[src/rtl/hazard_scoreboard_pkg.sv]
// rtl/hazard_scoreboard_pkg.sv - shared types, constants and helpers for the Tuse/Tnew hazard scoreboard
// Records are stored at fixed maximum widths so every instance of any AW/TW up to these limits shares one type.
package hazard_pkg;

    localparam int AW_MAX = 8;
    localparam int TW_MAX = 4;

    typedef logic [AW_MAX-1:0] reg_addr_t;
    typedef logic [TW_MAX-1:0] timing_t;
    typedef logic [1:0]        fwd_sel_t;

    localparam timing_t  TUSE_NONE = timing_t'(3);

    localparam fwd_sel_t FWD_RF = 2'd0;
    localparam fwd_sel_t FWD_E  = 2'd1;
    localparam fwd_sel_t FWD_M  = 2'd2;
    localparam fwd_sel_t FWD_W  = 2'd3;

    typedef struct packed {
        logic      valid;
        reg_addr_t rs;
        reg_addr_t rt;
        reg_addr_t a3;
        timing_t   tnew;
        logic      md_start;
        logic      md_is_div;
    } stage_rec_t;

    localparam stage_rec_t STAGE_BUBBLE = '0;

    function automatic stage_rec_t age_rec(input stage_rec_t r);
        stage_rec_t a;
        a = r;
        if (a.tnew != '0) begin
            a.tnew = a.tnew - timing_t'(1);
        end
        return a;
    endfunction

    function automatic logic rec_hit(input logic valid, input reg_addr_t a3, input reg_addr_t src);
        return valid && (src != '0) && (a3 == src);
    endfunction

    // hit/rdy bit 2 = E, bit 1 = M, bit 0 = W; only the youngest hit is considered
    function automatic fwd_sel_t pick_fwd(input logic [2:0] hit, input logic [2:0] rdy);
        if (hit[2]) begin
            return rdy[2] ? FWD_E : FWD_RF;
        end else if (hit[1]) begin
            return rdy[1] ? FWD_M : FWD_RF;
        end else if (hit[0]) begin
            return rdy[0] ? FWD_W : FWD_RF;
        end
        return FWD_RF;
    endfunction

    function automatic logic data_stall(input logic [1:0] hit_em, input timing_t tn_e,
                                        input timing_t tn_m, input timing_t tuse);
        if (tuse == TUSE_NONE) begin
            return 1'b0;
        end else if (hit_em[1]) begin
            return tn_e > tuse;
        end else if (hit_em[0]) begin
            return tn_m > tuse;
        end
        return 1'b0;
    endfunction

endpackage

[src/rtl/hazard_scoreboard_if.sv]
// rtl/hazard_scoreboard_if.sv - decode-stage request and hazard response bundle
interface hazard_scoreboard_if #(
    parameter int AW = 5,
    parameter int TW = 2
);

    logic          d_valid;
    logic [AW-1:0] d_rs;
    logic [AW-1:0] d_rt;
    logic [TW-1:0] d_tuse_rs;
    logic [TW-1:0] d_tuse_rt;
    logic [AW-1:0] d_a3;
    logic [TW-1:0] d_tnew;
    logic          d_md_start;
    logic          d_md_is_div;
    logic          d_md_use;

    logic          stall;
    logic [1:0]    fwd_rs_d;
    logic [1:0]    fwd_rt_d;
    logic [1:0]    fwd_rs_e;
    logic [1:0]    fwd_rt_e;
    logic [1:0]    fwd_rt_m;
    logic          md_busy;

    modport master (
        output d_valid, d_rs, d_rt, d_tuse_rs, d_tuse_rt, d_a3, d_tnew,
               d_md_start, d_md_is_div, d_md_use,
        input  stall, fwd_rs_d, fwd_rt_d, fwd_rs_e, fwd_rt_e, fwd_rt_m, md_busy
    );

    modport slave (
        input  d_valid, d_rs, d_rt, d_tuse_rs, d_tuse_rt, d_a3, d_tnew,
               d_md_start, d_md_is_div, d_md_use,
        output stall, fwd_rs_d, fwd_rt_d, fwd_rs_e, fwd_rt_e, fwd_rt_m, md_busy
    );

endinterface

[src/rtl/hazard_scoreboard_md_busy_counter.sv]
// rtl/hazard_scoreboard_md_busy_counter.sv - HI/LO busy tracking for multiply/divide
module md_busy_counter #(
    parameter int MUL_LAT = 5,
    parameter int DIV_LAT = 10
) (
    input  logic clk,
    input  logic reset,
    input  logic i_e_md_start,
    input  logic i_e_md_is_div,
    output logic o_md_busy
);

    localparam int MAX_LAT = (MUL_LAT > DIV_LAT) ? MUL_LAT : DIV_LAT;
    localparam int CW      = $clog2(MAX_LAT + 1);

    logic [CW-1:0] r_cnt;

    // A new md op can only reach E once the previous one has drained, so a load never clobbers a live count.
    always_ff @(posedge clk or posedge reset) begin
        if (reset) begin
            r_cnt <= '0;
        end else if (i_e_md_start) begin
            r_cnt <= i_e_md_is_div ? CW'(DIV_LAT) : CW'(MUL_LAT);
        end else if (r_cnt != '0) begin
            r_cnt <= r_cnt - CW'(1);
        end
    end

    assign o_md_busy = i_e_md_start || (r_cnt != '0);

endmodule

[src/rtl/hazard_scoreboard.sv]
// rtl/hazard_scoreboard.sv - Tuse/Tnew hazard unit: shadow E/M/W records, stall and forward selects
module hazard_scoreboard
    import hazard_pkg::*;
#(
    parameter int AW      = 5,
    parameter int TW      = 2,
    parameter int MUL_LAT = 5,
    parameter int DIV_LAT = 10
) (
    input logic               clk,
    input logic               reset,
    hazard_scoreboard_if.slave hz
);

    logic [AW-1:0] w_d_rs;
    logic [AW-1:0] w_d_rt;
    logic [AW-1:0] w_d_a3;
    logic [TW-1:0] w_d_tuse_rs;
    logic [TW-1:0] w_d_tuse_rt;
    logic [TW-1:0] w_d_tnew;

    stage_rec_t r_e;
    stage_rec_t r_m;
    stage_rec_t r_w;
    stage_rec_t w_d_rec;

    logic [2:0] w_rdy;
    logic [2:0] w_hit_rs_d;
    logic [2:0] w_hit_rt_d;
    logic [1:0] w_hit_rs_e;
    logic [1:0] w_hit_rt_e;
    logic       w_hit_rt_m;

    logic       w_stall_rs;
    logic       w_stall_rt;
    logic       w_stall;
    logic       w_md_busy;
    logic       w_unused;

    assign w_d_rs      = hz.d_rs;
    assign w_d_rt      = hz.d_rt;
    assign w_d_a3      = hz.d_a3;
    assign w_d_tuse_rs = hz.d_tuse_rs;
    assign w_d_tuse_rt = hz.d_tuse_rt;
    assign w_d_tnew    = hz.d_tnew;

    always_comb begin
        w_d_rec           = STAGE_BUBBLE;
        w_d_rec.valid     = hz.d_valid;
        w_d_rec.rs        = reg_addr_t'(w_d_rs);
        w_d_rec.rt        = reg_addr_t'(w_d_rt);
        w_d_rec.a3        = reg_addr_t'(w_d_a3);
        w_d_rec.tnew      = timing_t'(w_d_tnew);
        w_d_rec.md_start  = hz.d_md_start;
        w_d_rec.md_is_div = hz.d_md_is_div;
    end

    assign w_rdy = {r_e.tnew == '0, r_m.tnew == '0, r_w.tnew == '0};

    assign w_hit_rs_d = {rec_hit(r_e.valid, r_e.a3, w_d_rec.rs),
                         rec_hit(r_m.valid, r_m.a3, w_d_rec.rs),
                         rec_hit(r_w.valid, r_w.a3, w_d_rec.rs)};
    assign w_hit_rt_d = {rec_hit(r_e.valid, r_e.a3, w_d_rec.rt),
                         rec_hit(r_m.valid, r_m.a3, w_d_rec.rt),
                         rec_hit(r_w.valid, r_w.a3, w_d_rec.rt)};
    assign w_hit_rs_e = {rec_hit(r_m.valid, r_m.a3, r_e.rs),
                         rec_hit(r_w.valid, r_w.a3, r_e.rs)};
    assign w_hit_rt_e = {rec_hit(r_m.valid, r_m.a3, r_e.rt),
                         rec_hit(r_w.valid, r_w.a3, r_e.rt)};
    assign w_hit_rt_m = rec_hit(r_w.valid, r_w.a3, r_m.rt);

    assign hz.fwd_rs_d = pick_fwd(w_hit_rs_d, w_rdy);
    assign hz.fwd_rt_d = pick_fwd(w_hit_rt_d, w_rdy);
    assign hz.fwd_rs_e = pick_fwd({1'b0, w_hit_rs_e}, w_rdy);
    assign hz.fwd_rt_e = pick_fwd({1'b0, w_hit_rt_e}, w_rdy);
    assign hz.fwd_rt_m = pick_fwd({2'b00, w_hit_rt_m}, w_rdy);

    // A W producer never stalls: its result is always ready by then.
    assign w_stall_rs = data_stall(w_hit_rs_d[2:1], r_e.tnew, r_m.tnew, timing_t'(w_d_tuse_rs));
    assign w_stall_rt = data_stall(w_hit_rt_d[2:1], r_e.tnew, r_m.tnew, timing_t'(w_d_tuse_rt));
    assign w_stall    = hz.d_valid && (w_stall_rs || w_stall_rt || (hz.d_md_use && w_md_busy));

    assign hz.stall   = w_stall;
    assign hz.md_busy = w_md_busy;

    always_ff @(posedge clk or posedge reset) begin
        if (reset) begin
            r_e <= STAGE_BUBBLE;
            r_m <= STAGE_BUBBLE;
            r_w <= STAGE_BUBBLE;
        end else begin
            r_e <= (hz.d_valid && !w_stall) ? w_d_rec : STAGE_BUBBLE;
            r_m <= age_rec(r_e);
            r_w <= age_rec(r_m);
        end
    end

    md_busy_counter #(
        .MUL_LAT (MUL_LAT),
        .DIV_LAT (DIV_LAT)
    ) u_md_busy_counter (
        .clk           (clk),
        .reset         (reset),
        .i_e_md_start  (r_e.valid && r_e.md_start),
        .i_e_md_is_div (r_e.md_is_div),
        .o_md_busy     (w_md_busy)
    );

    // Fields kept for record completeness but not consumed by any comparison.
    assign w_unused = ^{r_m.rs, r_m.md_start, r_m.md_is_div,
                        r_w.rs, r_w.rt, r_w.md_start, r_w.md_is_div};

endmodule

[src/flat_wrapper.sv]
// flat-port wrapper written by rule: the top's interface ports become plain ports
module hazard_scoreboard_flat import hazard_pkg::*;
#(
    parameter int AW      = 5,
    parameter int TW      = 2,
    parameter int MUL_LAT = 5,
    parameter int DIV_LAT = 10
)
  (clk, reset, hz_d_valid, hz_d_rs, hz_d_rt, hz_d_tuse_rs, hz_d_tuse_rt, hz_d_a3, hz_d_tnew, hz_d_md_start, hz_d_md_is_div, hz_d_md_use, hz_stall, hz_fwd_rs_d, hz_fwd_rt_d, hz_fwd_rs_e, hz_fwd_rt_e, hz_fwd_rt_m, hz_md_busy);
  hazard_scoreboard_if #(.AW(AW), .TW(TW)) hz_i ();
  input logic clk;
  input logic reset;
  input wire logic [$bits(hz_i.d_valid)-1:0] hz_d_valid;
  input wire logic [$bits(hz_i.d_rs)-1:0] hz_d_rs;
  input wire logic [$bits(hz_i.d_rt)-1:0] hz_d_rt;
  input wire logic [$bits(hz_i.d_tuse_rs)-1:0] hz_d_tuse_rs;
  input wire logic [$bits(hz_i.d_tuse_rt)-1:0] hz_d_tuse_rt;
  input wire logic [$bits(hz_i.d_a3)-1:0] hz_d_a3;
  input wire logic [$bits(hz_i.d_tnew)-1:0] hz_d_tnew;
  input wire logic [$bits(hz_i.d_md_start)-1:0] hz_d_md_start;
  input wire logic [$bits(hz_i.d_md_is_div)-1:0] hz_d_md_is_div;
  input wire logic [$bits(hz_i.d_md_use)-1:0] hz_d_md_use;
  output wire logic [$bits(hz_i.stall)-1:0] hz_stall;
  output wire logic [$bits(hz_i.fwd_rs_d)-1:0] hz_fwd_rs_d;
  output wire logic [$bits(hz_i.fwd_rt_d)-1:0] hz_fwd_rt_d;
  output wire logic [$bits(hz_i.fwd_rs_e)-1:0] hz_fwd_rs_e;
  output wire logic [$bits(hz_i.fwd_rt_e)-1:0] hz_fwd_rt_e;
  output wire logic [$bits(hz_i.fwd_rt_m)-1:0] hz_fwd_rt_m;
  output wire logic [$bits(hz_i.md_busy)-1:0] hz_md_busy;
  assign hz_i.d_valid = hz_d_valid;
  assign hz_i.d_rs = hz_d_rs;
  assign hz_i.d_rt = hz_d_rt;
  assign hz_i.d_tuse_rs = hz_d_tuse_rs;
  assign hz_i.d_tuse_rt = hz_d_tuse_rt;
  assign hz_i.d_a3 = hz_d_a3;
  assign hz_i.d_tnew = hz_d_tnew;
  assign hz_i.d_md_start = hz_d_md_start;
  assign hz_i.d_md_is_div = hz_d_md_is_div;
  assign hz_i.d_md_use = hz_d_md_use;
  assign hz_stall = hz_i.stall;
  assign hz_fwd_rs_d = hz_i.fwd_rs_d;
  assign hz_fwd_rt_d = hz_i.fwd_rt_d;
  assign hz_fwd_rs_e = hz_i.fwd_rs_e;
  assign hz_fwd_rt_e = hz_i.fwd_rt_e;
  assign hz_fwd_rt_m = hz_i.fwd_rt_m;
  assign hz_md_busy = hz_i.md_busy;
  hazard_scoreboard #(.AW(AW), .TW(TW), .MUL_LAT(MUL_LAT), .DIV_LAT(DIV_LAT)) u_core (.clk(clk), .reset(reset), .hz(hz_i));
endmodule
[config.mk]
export PLATFORM = ihp-sg13g2
export DESIGN_NAME = hazard_scoreboard_flat
export DESIGN_NICKNAME = d
export VERILOG_FILES = /design/src/rtl/hazard_scoreboard_pkg.sv /design/src/rtl/hazard_scoreboard_if.sv /design/src/rtl/hazard_scoreboard_md_busy_counter.sv /design/src/rtl/hazard_scoreboard.sv /design/src/flat_wrapper.sv
export SDC_FILE = /design/constraint.sdc
export NUM_CORES = 1
export LEC_CHECK = 0
export BUFFER_PORTS_ARGS = -buffer_cell sg13g2_buf_2
export CAP_MARGIN = 25
export CORE_ASPECT_RATIO = 0.7
export CORE_MARGIN = 30
export CORE_UTILIZATION = 40
export CTS_BUF_LIST = sg13g2_buf_8
export DETAILED_ROUTE_END_ITERATION = 6
export PLACE_DENSITY = 0.6
export SYNTH_ARGS = -nofsm -noshare
export SYNTH_HDL_FRONTEND = slang
export SYNTH_SLANG_ARGS = --single-unit
[constraint.sdc]
create_clock -name clk -period 1.35 [get_ports clk]
set_input_delay 0.0675 -clock clk [delete_from_list [all_inputs] [get_ports clk]]
set_output_delay 0.0675 -clock clk [all_outputs]
set_load 0.01 [all_outputs]
==> results of run 1 <==
## power breakdown
group	switching [mW]	internal [mW]
clock	0.340	0.496
combinational	0.345	0.376
sequential	0.150	2.09
## sequential cells by signal, summed over array words and instances, names as in the netlist
signal	cells
u_core.u_md_busy_counter.r_cnt	4
u_core.r_m	13
u_core.r_w	8
u_core.r_e	20
## Yosys cell counts, drive strengths merged
cell type,number
dfrbpq,45
and3,3
a21o,1
or3,2
a221oi,2
nand2,13
nand3b,2
xnor2,25
a22oi,2
nand3,4
nor4,13
and2,10
xor2,28
nand4,6
and4,23
nor3,2
or2,1
nand2b,6
mux2,2
o21ai,8
inv,6
nor2,7
a21oi,5
nor2b,6
or4,1
buf,8
## cell families (layout without fill, tap and decap cells)
| logic type | Yosys count | count (layout) | synth area share [%] |
|---|---|---|---|
| AOI/OAI and AO/OA | 18 | 18 | 4.14 |
| muxes | 2 | 2 | 0.829 |
| and+or+nand+nor | 99 | 99 | 24.9 |
| xor gates and xnor gates | 53 | 53 | 17.6 |
| DFF | 45 | 45 | 50.4 |
| buffers and inverters | 14 | 90 | 2.16 |
## cell type report
cell class | count | area, µm² | area share [%]
sequential | 45 | 2210 | 42.1
multi-input combinational | 172 | 2150 | 41.0
timing repair buffer | 72 | 628 | 11.9
clock buffer | 9 | 212 | 4.04
inverter | 6 | 32.7 | 0.622
clock inverter | 3 | 16.3 | 0.311
## repair_timing
action / 4_1_cts / 5_1_grt
gates resized for setup: 7 / 14
endpoints found under the setup margin: 7 / 27
hold endpoints to repair: 0 / 0
pin swaps: 5 / 7
setup buffers: 4 / 1
hold buffers: 0 / 0
## how the worst min path moves through the flow
stage / cells after the start / slack (ns) / end
3_3_place_gp: 0 / 0.23 / u_core.r_m[6]
6_report: 2 / 0.05 / u_core.r_e[8]
2_1_floorplan: 1 / 0.16 / u_core.r_e[14]
3_5_place_dp: 0 / 0.23 / u_core.r_m[6]
4_1_cts: 2 / 0.04 / u_core.r_e[3]
5_1_grt: 2 / 0.04 / u_core.r_e[3]
## metal layers
metal   vias up  track usage [%]  share of wire [%]
Metal1     1010                -                  -
Metal2      883             11.1                 54
Metal3       22             7.95                 45
Metal4        0                0                1.2
Metal5        -                0                  0
## placed cells by master (no fill, tap or decap), types with 6 or more instances in the layout
cell type and instances:
and4_1 23, nor4_2 8, o21ai_1 8, buf_1 22, dfrbpq_1 41, buf_8 10, inv_1 9, xor2_1 28
nor2_1 7, nand2_1 12, xnor2_1 25, nor2b_1 6, and2_1 10, nand4_1 6, buf_2 49
==> metrics.yaml, run 1 <==
setup_path:
  crit_buf_inv: 2
  path_class: "reg2out"
  critPathArrivalTime_ns: 1.30
  path_depth: 7
  reg2reg_to: "u_core.r_e[18]"
  cp-start-kind: "flop"
  startpoint: "u_core.r_e[7]"
  worstSetupEndpoint: "hz_stall"
  critPathSlowestCell: "and4_1"
  worstPathCellList: "xor2_1, nor4_2, and4_1, a221oi_1, buf_2, a21oi_2, buf_2"
  reg2reg_slack_ns: 0
  cp_data_required_time_ns: 1.28
  critPathMaxStageDelay_ns: 0.23
  cp-end-kind: "primary output"
  worstPathMaxFanout: 4
  critical_path.top_delay_family: "simple AND/OR/NAND/NOR gates"
  reg2reg_depth: 7
  r2r-start: "u_core.r_e[6]"
  crit_path_frequent_cell: "buf_2"
detailed_routing:
  metal2Wirelength_um: 4980
  drtPass1Iterations: 4
  wl_um: 9180
  drc_errors: 0
  drt_iter0_drc: 84
  viasPerCell: 6.24
  vias: 1915
  wl_per_cell_um: 29.9
  wl_metal3_um: 4090
  antenna_violating_nets_post_route: 0
  route.metal4.wl_um: 112
clock_tree:
  clkSlewWorstSetupHoldPaths_ns: 0.03
  cts_buffer_depth: 2
  cts_tree: "done"
  root_buffer: "buf_8"
  htreeDepth: 3
  clk_latency_ns: 0.18
  clock-sinks: 45
  cts_buffers: 9
final_layout:
  final.fill_count: 630
  fin_util_pct: 48.6
  syn_to_final_growth_pct: 20.1
  antennaDiodeCount: 0
  layout-drive-gt1-share_pct: 24.8
  postLayoutCellArea_um2: 5250
  instances_no_fill: 307
  final_nets: 333
yosys:
  synthTopCellsByArea: "dfrbpq_1 (50%), xor2_1 (9.3%), xnor2_1 (8.3%)"
  synth_top_cell_by_area: "dfrbpq_1"
  yosys_warnings: 1
  ys_ff_latch: 45
  syn_avg_cell_area_um2: 18.9
  synth_area_um2: 4380
  synth_cells: 231
  ys_seq_area_share_pct: 50.4
  yosysTopAreaCellShare_pct: 50.4
  syn_nets: 258
  ys_types: 29
floorplanning:
  tap_cells: 0
  num_io_pins: 39
  core_um2: 10800
  start_util_pct: 40.5
  die_w_um: 185
  die-area_um2: 27300
  rows: 23
  dieHeight_um: 148
sta:
  drv_fanout: 0
  setup_viol: 2
  drv_slew: 0
  timing.final.ws_setup_ns: -0.0164
  relSlewSlack_pct: 89.4
  fin_worst_skew_ns: 0.00418
  worst_pin_slew_ns: 0.266
  rsz0062_at_grt: "true"
  whs_ns: 0.0542
  period_share_pct: 101
  hold_viol_final: 0
  fin_tns_setup_ns: -0.0179
  fin_crit_ns: 1.37
  fmax_mhz: 732
power_and_ir_drop:
  p_leak_nw: 376
  power_density_nw_per_um2: 722
  irDropWorstVdd_uv: 8490
  power_mw: 3.79
placement:
  dp_cells: 291
  placed_area_um2: 4890
  port_buffers: 38
  place_ws_ns: -0.0776
  gp_congestion: 0.498
  hpwl_um: 7000
global_routing:
  grt_pass1_wl_um: 14000
  antenna_found_initial: 0
  track_usage_pct: 4.68
  grt_pass1_vias: 2069
  grt_start_max_net_pins: 9
  grt_remaining_overflow: 0
worst_hold_path:
  min_from: "hz_d_a3[2]"
  holdCritPathClass: "in2reg"
flow_run:
  cap_violations: 0
run_status:
  outcome: "complete, but fails checks"
  violations: "setup timing"
No activity file was read; power rests on OpenSTA's default activity.
==> run 2, diff against run 1 <==
Settings changed: PLACE_DENSITY 0.6 to 0.61, SYNTH_HIERARCHICAL set to 1.
==> run 2 against run 1 <==
  * The flow still finishes with violations (setup timing)
  * Total power about the same
  * Maximum frequency shrank 0.21%
  * Area after synthesis is 1.1% lower
  * Global-route usage down 0.37 points
  * Final area down 1.8%
  * Via count decreased by 6.6%
  * Clock skew about the same
  * Sequential power hardly changed
  * Synthesized cell count fell by 0.87%
  * Register-to-register slack worse by 0.02 ns
  * Final cell count grew 0.33%
  * Routed wire length decreased by 8.5%
  * Critical path type unchanged
  * Largest power group unchanged
  * Highest routed layer unchanged
==> metrics.yaml, run 2 <==
detailed_routing:
  drtPass1Iterations: 4  # unchanged
  route.metal4.wl_um: 88  # -21%
  drt_iter0_drc: 112  # +33%
  antenna_violating_nets_post_route: 0  # unchanged
  drc_errors: 0  # unchanged
  wl_per_cell_um: 27.3  # -8.8%
  wl_um: 8390  # -8.5%
  viasPerCell: 5.81  # -6.9%
  wl_metal3_um: 3910  # -4.4%
  vias: 1789  # -6.6%
  metal2Wirelength_um: 4400  # -12%
sta:
  relSlewSlack_pct: 90.5  # +1.1 points
  fin_crit_ns: 1.37  # +0.00290 ns
  hold_viol_final: 0  # unchanged
  timing.final.ws_setup_ns: -0.0193  # -0.00290 ns
  fin_worst_skew_ns: 0.00396  # -0.000219 ns
  fmax_mhz: 730  # -0.21%
  period_share_pct: 101  # +0.22 points
  drv_slew: 0  # unchanged
  drv_fanout: 0  # unchanged
  fin_tns_setup_ns: -0.145  # -0.127 ns
  worst_pin_slew_ns: 0.239  # -0.0277 ns
  rsz0062_at_grt: "true"
  setup_viol: 16  # +14
global_routing:
  track_usage_pct: 4.30  # -0.37 points
  grt_pass1_wl_um: 12700  # -9.0%
  antenna_found_initial: 0  # unchanged
  grt_pass1_vias: 1877  # -9.3%
  grt_remaining_overflow: 0  # unchanged
  grt_start_max_net_pins: 9  # unchanged
run_status:
  violations: "setup timing"
  outcome: "complete, but fails checks"
final_layout:
  antennaDiodeCount: 0  # unchanged
  final_nets: 334  # +0.30%
  final_common_cell: "buf_2"
  top_regs: "u_core/r_e x20, u_core/r_m x13, u_core/r_w x8"
  final_cell_mix: "buf_2 (45), dfrbpq_1 (38), xnor2_1 (33)"
  final.fill_count: 612  # -2.9%
  syn_to_final_growth_pct: 19.2
  layout-drive-gt1-share_pct: 25.0  # +0.24 points
  instances_no_fill: 308  # +0.33%
  largest_reg_flops: 20  # unchanged
  regMostFlops: "u_core/r_e"
placement:
  place_ws_ns: 0.0150  # +0.0927 ns
  dp_cells: 288  # -1.0%
  hpwl_um: 6670  # -4.8%
  port_buffers: 38  # unchanged
  gp_congestion: 0.480  # -3.8%
setup_path:
  cp_data_required_time_ns: 1.28  # about the same
  reg2reg_slack_ns: -0.02  # -0.02 ns
  r2r-start: "u_core/r_e[7]"
  cp-start-kind: "flop"
  critPathArrivalTime_ns: 1.30  # about the same
  cp-end-kind: "primary output"
  reg2reg_depth: 8  # +1
  path_class: "reg2out"
  reg2reg_to: "u_core/r_e[23]"
  worstPathMaxFanout: 3  # -1
yosys:
  synth_area_um2: 4330  # -1.1%
  syn_nets: 256  # -0.78%
  synthTopCellsByArea: "dfrbpq_1 (51%), xnor2_1 (11%), xor2_1 (6.4%)"
  ys_ff_latch: 45  # unchanged
  yosysMostFrequentCell: "dfrbpq_1"
  yosysTopAreaCellShare_pct: 50.9  # +0.55 points
  synth_cells: 229  # -0.87%
  synth_top_cell_by_area: "dfrbpq_1"
  yosys_warnings: 5  # +4
  yosys-top-cells-count: "dfrbpq_1 (45), xnor2_1 (33), and2_1 (26), xor2_1 (19), nor4_1 (10)"
  syn_avg_cell_area_um2: 18.9  # -0.21%
  ys_seq_area_share_pct: 50.9  # +0.55 points
  synthFlopType: "dfrbpq_1"
  ys_types: 33  # +14%
floorplanning:
  tap_cells: 0  # unchanged
  num_io_pins: 39  # unchanged
  start_util_pct: 42.0  # +1.5 points
  core_um2: 10300  # -4.7%
  dieHeight_um: 147  # -0.32%
  die-area_um2: 27100  # -0.69%
  rows: 22  # -4.3%
  die_w_um: 184  # -0.36%
power_and_ir_drop:
  power_mw: 3.79  # about the same
  p_leak_nw: 347  # -7.5%
  irDropWorstVdd_uv: 10600  # +25%
  power_density_nw_per_um2: 735  # +1.8%
clock_tree:
  cts_buffers: 9  # unchanged
  clkSlewWorstSetupHoldPaths_ns: 0.03  # about the same
  cts_buffer_depth: 2  # unchanged
  cts_hold_buf: 0  # unchanged
  clock-sinks: 45  # unchanged
  htreeDepth: 3  # unchanged
  clk_latency_ns: 0.17  # about the same
  root_buffer: "buf_8"
  cts_tree: "done"
worst_hold_path:
  min_from: "hz_d_a3[0]"
  holdCritPathClass: "in2reg"
  min_to: "u_core/r_e[6]"
  min_path_cells: 2  # unchanged
flow_run:
  cap_violations: 0  # unchanged
==> run 2: cell count changes in the layout (fill, tap and decap cells not counted), sizes merged, moves of 3 or more <==
cell / before / now
and4: 23 / 1
and2: 10 / 26
xor2: 28 / 19
xnor2: 25 / 33
nor3: 2 / 7
mux2: 2 / 6
nand2: 13 / 9
o21ai: 8 / 4
a22oi: 2 / 5
==> run 2: timing repair <==
action | in CTS | in global routing
hold endpoints to repair | 0 | 0
gates resized for setup | 7 | 9
pin swaps | 5 | 14
setup buffers | 6 | 4
endpoints found under the setup margin | 7 | 31
==> run 2: how the worst max path moves through the flow <==
stage | end | slack, ns | depth (start not counted) | startpoint
after floorplan | u_core/r_e[0] | 0.14 | 9 | u_core/r_e[30]
after global placement | u_core/r_e[23] | 0.02 | 9 | hz_d_rt[1]
after detailed placement | u_core/r_e[10] | 0.02 | 9 | hz_d_rt[1]
after CTS | hz_stall | -0.03 | 7 | u_core/r_e[10]
after global routing | hz_stall | -0.10 | 7 | u_core/r_e[7]
final | hz_stall | -0.02 | 7 | u_core/r_e[7]
==> run 2: power by group <==
part	switching, mW	total, mW	internal (mW)
Clock	0.326	0.822	0.496
Sequential	0.148	2.24	2.10
Combinational	0.339	0.727	0.388
Total	0.813	3.79	2.98
==> run 2: logic make-up (layout without fill, tap and decap cells) <==
family                 Yosys count  count (layout)  share of synthesized area, %
AND/OR/NAND/NOR                 93              93                          21.6
XOR/XNOR                        52              52                          17.4
flip-flops                      45              45                          50.9
AO/OA/AOI/OAI                   20              20                          4.86
buffers and inverters           13              92                          2.64
multiplexers                     6               6                          2.56
==> run 2: per-layer routing <==
layer	part of all wire, %	vias to the layer above	track usage (%)
Metal5	0	-	0
Metal2	52	786	9.56
Metal3	47	24	7.80
Metal4	1.0	0	0
Metal1	-	979	-
==> run 2: final cells by class <==
type / count / area (µm²) / share of cell area (%)
Multi-Input combinational cell: 171 / 2050 / 39.7
Timing Repair Buffer: 73 / 626 / 12.1
Clock inverter: 3 / 16.3 / 0.316
Inverter: 7 / 38.1 / 0.738
Sequential cell: 45 / 2220 / 43.0
Clock buffer: 9 / 212 / 4.11
==> run 2: through the flow <==
stage	hold slack, ns	area, µm²	utilization, %
global placement	0.207	4810	46.7
finish	0.0418	5160	50.1
detailed placement	0.216	4810	46.7
floorplan	0.154	4330	-
global route	0.0228	5160	50.1
CTS	0.0298	5110	49.6
==> run 2: critical path: stages, from the launching register on <==
cell,delay (ns)
dfrbpq_2,0.19
xor2_1,0.11
nor4_2,0.24
nand2_2,0.11
a221oi_1,0.19
nand3b_1,0.12
and2_1,0.09
buf_2,0.08
==> run 3, diff against run 2 <==
Settings changed: ABC_AREA set to 1, PLACE_DENSITY 0.61 to 0.6.
==> run 3 against run 2 <==
  * The run still ends with setup timing unresolved
  * Worst setup slack better by 0.018 ns
  * Final cell count grew 42%
  * Critical path depth rose by 5
  * Highest routed layer unchanged
==> metrics.yaml, run 3 <==
sta:
  worst_pin_slew_ns: 0.252  # +0.0133 ns
  drv_slew: 0  # unchanged
  fin_worst_skew_ns: 0.00814  # +0.00418 ns
  timing.final.ws_setup_ns: -0.00146  # +0.0178 ns
  rsz0062_at_grt: "true"
  relSlewSlack_pct: 90.0  # -0.53 points
  period_share_pct: 100  # -1.3 points
  drv_fanout: 0  # unchanged
  setup_viol: 1  # -15
  hold_viol_final: 0  # unchanged
  fin_crit_ns: 1.35  # -0.0178 ns
  whs_ns: 0.0495  # +0.00762 ns
  fmax_mhz: 740  # +1.3%
floorplanning:
  die_w_um: 191  # +3.8%
  die-area_um2: 29100  # +7.3%
  start_util_pct: 40.7  # -1.4 points
  dieHeight_um: 152  # +3.4%
  rows: 24  # +9.1%
  num_io_pins: 39  # unchanged
  tap_cells: 0  # unchanged
  core_um2: 11900  # +15%
yosys:
  synthFlopType: "dfrbpq_1"
  yosys_warnings: 5  # unchanged
  synth_top_cell_by_area: "dfrbpq_1"
  yosys-top-cells-count: "nand2_1 (61), inv_1 (51), nor2_1 (47), dfrbpq_1 (45), nor3_2 (19)"
  synthTopCellsByArea: "dfrbpq_1 (46%), nand2_1 (9.2%), nor2_1 (7.1%)"
  syn_avg_cell_area_um2: 14.1  # -26%
  yosysMostFrequentCell: "nand2_1"
  synth_area_um2: 4830  # +12%
  ys_types: 23  # -30%
  ys_ff_latch: 45  # unchanged
  syn_nets: 371  # +45%
  ys_seq_area_share_pct: 45.6  # -5.3 points
  synth_cells: 344  # +50%
  yosysTopAreaCellShare_pct: 45.6  # -5.3 points
detailed_routing:
  wl_um: 11400  # +36%
  drt_iter0_drc: 116  # +3.6%
  drtPass1Iterations: 4  # unchanged
  wl_per_cell_um: 26.2  # -3.8%
  drc_errors: 0  # unchanged
  antenna_violating_nets_post_route: 0  # unchanged
  viasPerCell: 5.77  # -0.69%
  vias: 2515  # +41%
final_layout:
  instances_no_fill: 436  # +42%
  regMostFlops: "u_core/r_e"
  final_common_cell: "nand2_1"
  antennaDiodeCount: 0  # unchanged
  top_regs: "u_core/r_e x20, u_core/r_m x13, u_core/r_w x8"
  layout-drive-gt1-share_pct: 27.8  # +2.8 points
  syn_to_final_growth_pct: 23.5
  largest_reg_flops: 20  # unchanged
  final_nets: 462  # +38%
  final_cell_mix: "nand2_1 (58), inv_1 (49), buf_2 (45)"
placement:
  hpwl_um: 9000  # +35%
  gp_congestion: 0.507  # +5.8%
  dp_cells: 412  # +43%
  port_buffers: 38  # unchanged
setup_path:
  cp_data_required_time_ns: 1.28  # about the same
  cp-end-kind: "primary output"
  path_class: "reg2out"
  critPathArrivalTime_ns: 1.28  # -0.02 ns
  cp-start-kind: "flop"
  crit_path_frequent_cell: "nand2_1"
  critPathMaxStageDelay_ns: 0.21  # -0.03 ns
  worstPathMaxFanout: 4  # +1
  worstPathCellList: "xor2_1, nor2_1, nand2_2, nor2_2, nand2_2, nand2_1, nand2_1, nand2_1, nand3_1, buf_2, and2_1, buf_2"
  critPathSlowestCell: "dfrbpq_2"
clock_tree:
  clk_latency_ns: 0.18  # about the same
  root_buffer: "buf_8"
  cts_buffer_depth: 2  # unchanged
  cts_tree: "done"
  clock-sinks: 45  # unchanged
  cts_buffers: 9  # unchanged
  htreeDepth: 3  # unchanged
  clkSlewWorstSetupHoldPaths_ns: 0.03  # about the same
power_and_ir_drop:
  p_leak_nw: 398  # +15%
  power_density_nw_per_um2: 654  # -11%
  irDropWorstVdd_uv: 5590  # -47%
  power_mw: 3.90  # +2.9%
global_routing:
  grt_pass1_wl_um: 16800  # +32%
  antenna_found_initial: 0  # unchanged
  grt_start_max_net_pins: 9  # unchanged
  grt_remaining_overflow: 0  # unchanged
  track_usage_pct: 5.12  # +0.81 points
  grt_pass1_vias: 2533  # +35%
worst_hold_path:
  holdCritPathClass: "in2reg"
run_status:
  outcome: "complete, but fails checks"
  violations: "setup timing"
flow_run:
  cap_violations: 0  # unchanged
==> run 3: logic make-up (layout without fill, tap and decap cells) <==
kind of cell	after synthesis	after routing	synth area share, %
and+or+nand+nor	176	176	32.4
buffers and inverters	61	153	7.55
DFF	45	45	45.6
AOI/OAI and AO/OA	42	42	8.44
xor gates and xnor gates	20	20	6.01
==> run 3: layer usage <==
| layer | wire length [µm] | track usage [%] | vias up |
|---|---|---|---|
| Metal3 | 5430 | 9.46 | 44 |
| Metal4 | 193 | 0 | 0 |
| Metal2 | 5810 | 11.1 | 1140 |
| Metal1 | - | - | 1331 |
| Metal5 | 0 | 0 | - |
==> run 3: metrics by stage <==
| stage | util [%] | area [µm²] | TNS (ns) | setup slack [ns] |
|---|---|---|---|---|
| final | 50.2 | 5970 | -0.00146 | -0.00146 |
| after global routing | 50.2 | 5970 | -1.27 | -0.118 |
| after CTS | 47.9 | 5700 | -0.0277 | -0.0277 |
| after detailed placement | 45.3 | 5390 | -0.835 | -0.0585 |
| after global placement | 45.3 | 5390 | -0.425 | -0.0336 |
| after floorplan | - | 4830 | 0 | 0.242 |
==> run 3: worst paths after layout <==
check / startpoint / to / slack [ns] / depth (start not counted)
max reg2reg: u_core/r_e[7] / u_core/r_e[23] / 0.02 / 13
max: u_core/r_e[7] / hz_stall / -0.001 / 12
min reg2reg: u_core/r_e[8] / u_core/r_m[8] / 0.22 / 0
min in group asynchronous: reset / u_core/u_md_busy_counter/r_cnt[1] / 0.18 / 2
max in group asynchronous: reset / u_core/r_e[22] / 0.77 / 4
min: hz_d_tnew[0] / u_core/r_e[2] / 0.05 / 3
==> run 3: worst max-delay path: cells and delay by family (launching register included) <==
kind	cells	cell delay, ns
buffers and inverters	2	0.18
DFF	1	0.21
xor gates and xnor gates	1	0.11
and+or+nand+nor	9	0.62
==> run 3: cell type report <==
class                      count  area (µm²)
multi-input combinational    238        2360
sequential                    45        2230
inverter                      56         330
clock inverter                 3        16.3
fill                         717        5920
timing repair buffer          85         826
clock buffer                   9         212
==> run 3: what timing repair did <==
item	in CTS	in global routing
pin swaps	2	9
setup buffers	2	10
setup endpoints to repair	24	27
hold buffers	0	0
endpoints found under the hold margin	0	0
gates resized for setup	15	43
==> run 3: power by group <==
| group | internal, mW | switching [mW] |
|---|---|---|
| Combinational | 0.414 | 0.483 |
| Sequential | 2.06 | 0.105 |
| Clock | 0.496 | 0.343 |
| Total | 2.97 | 0.931 |
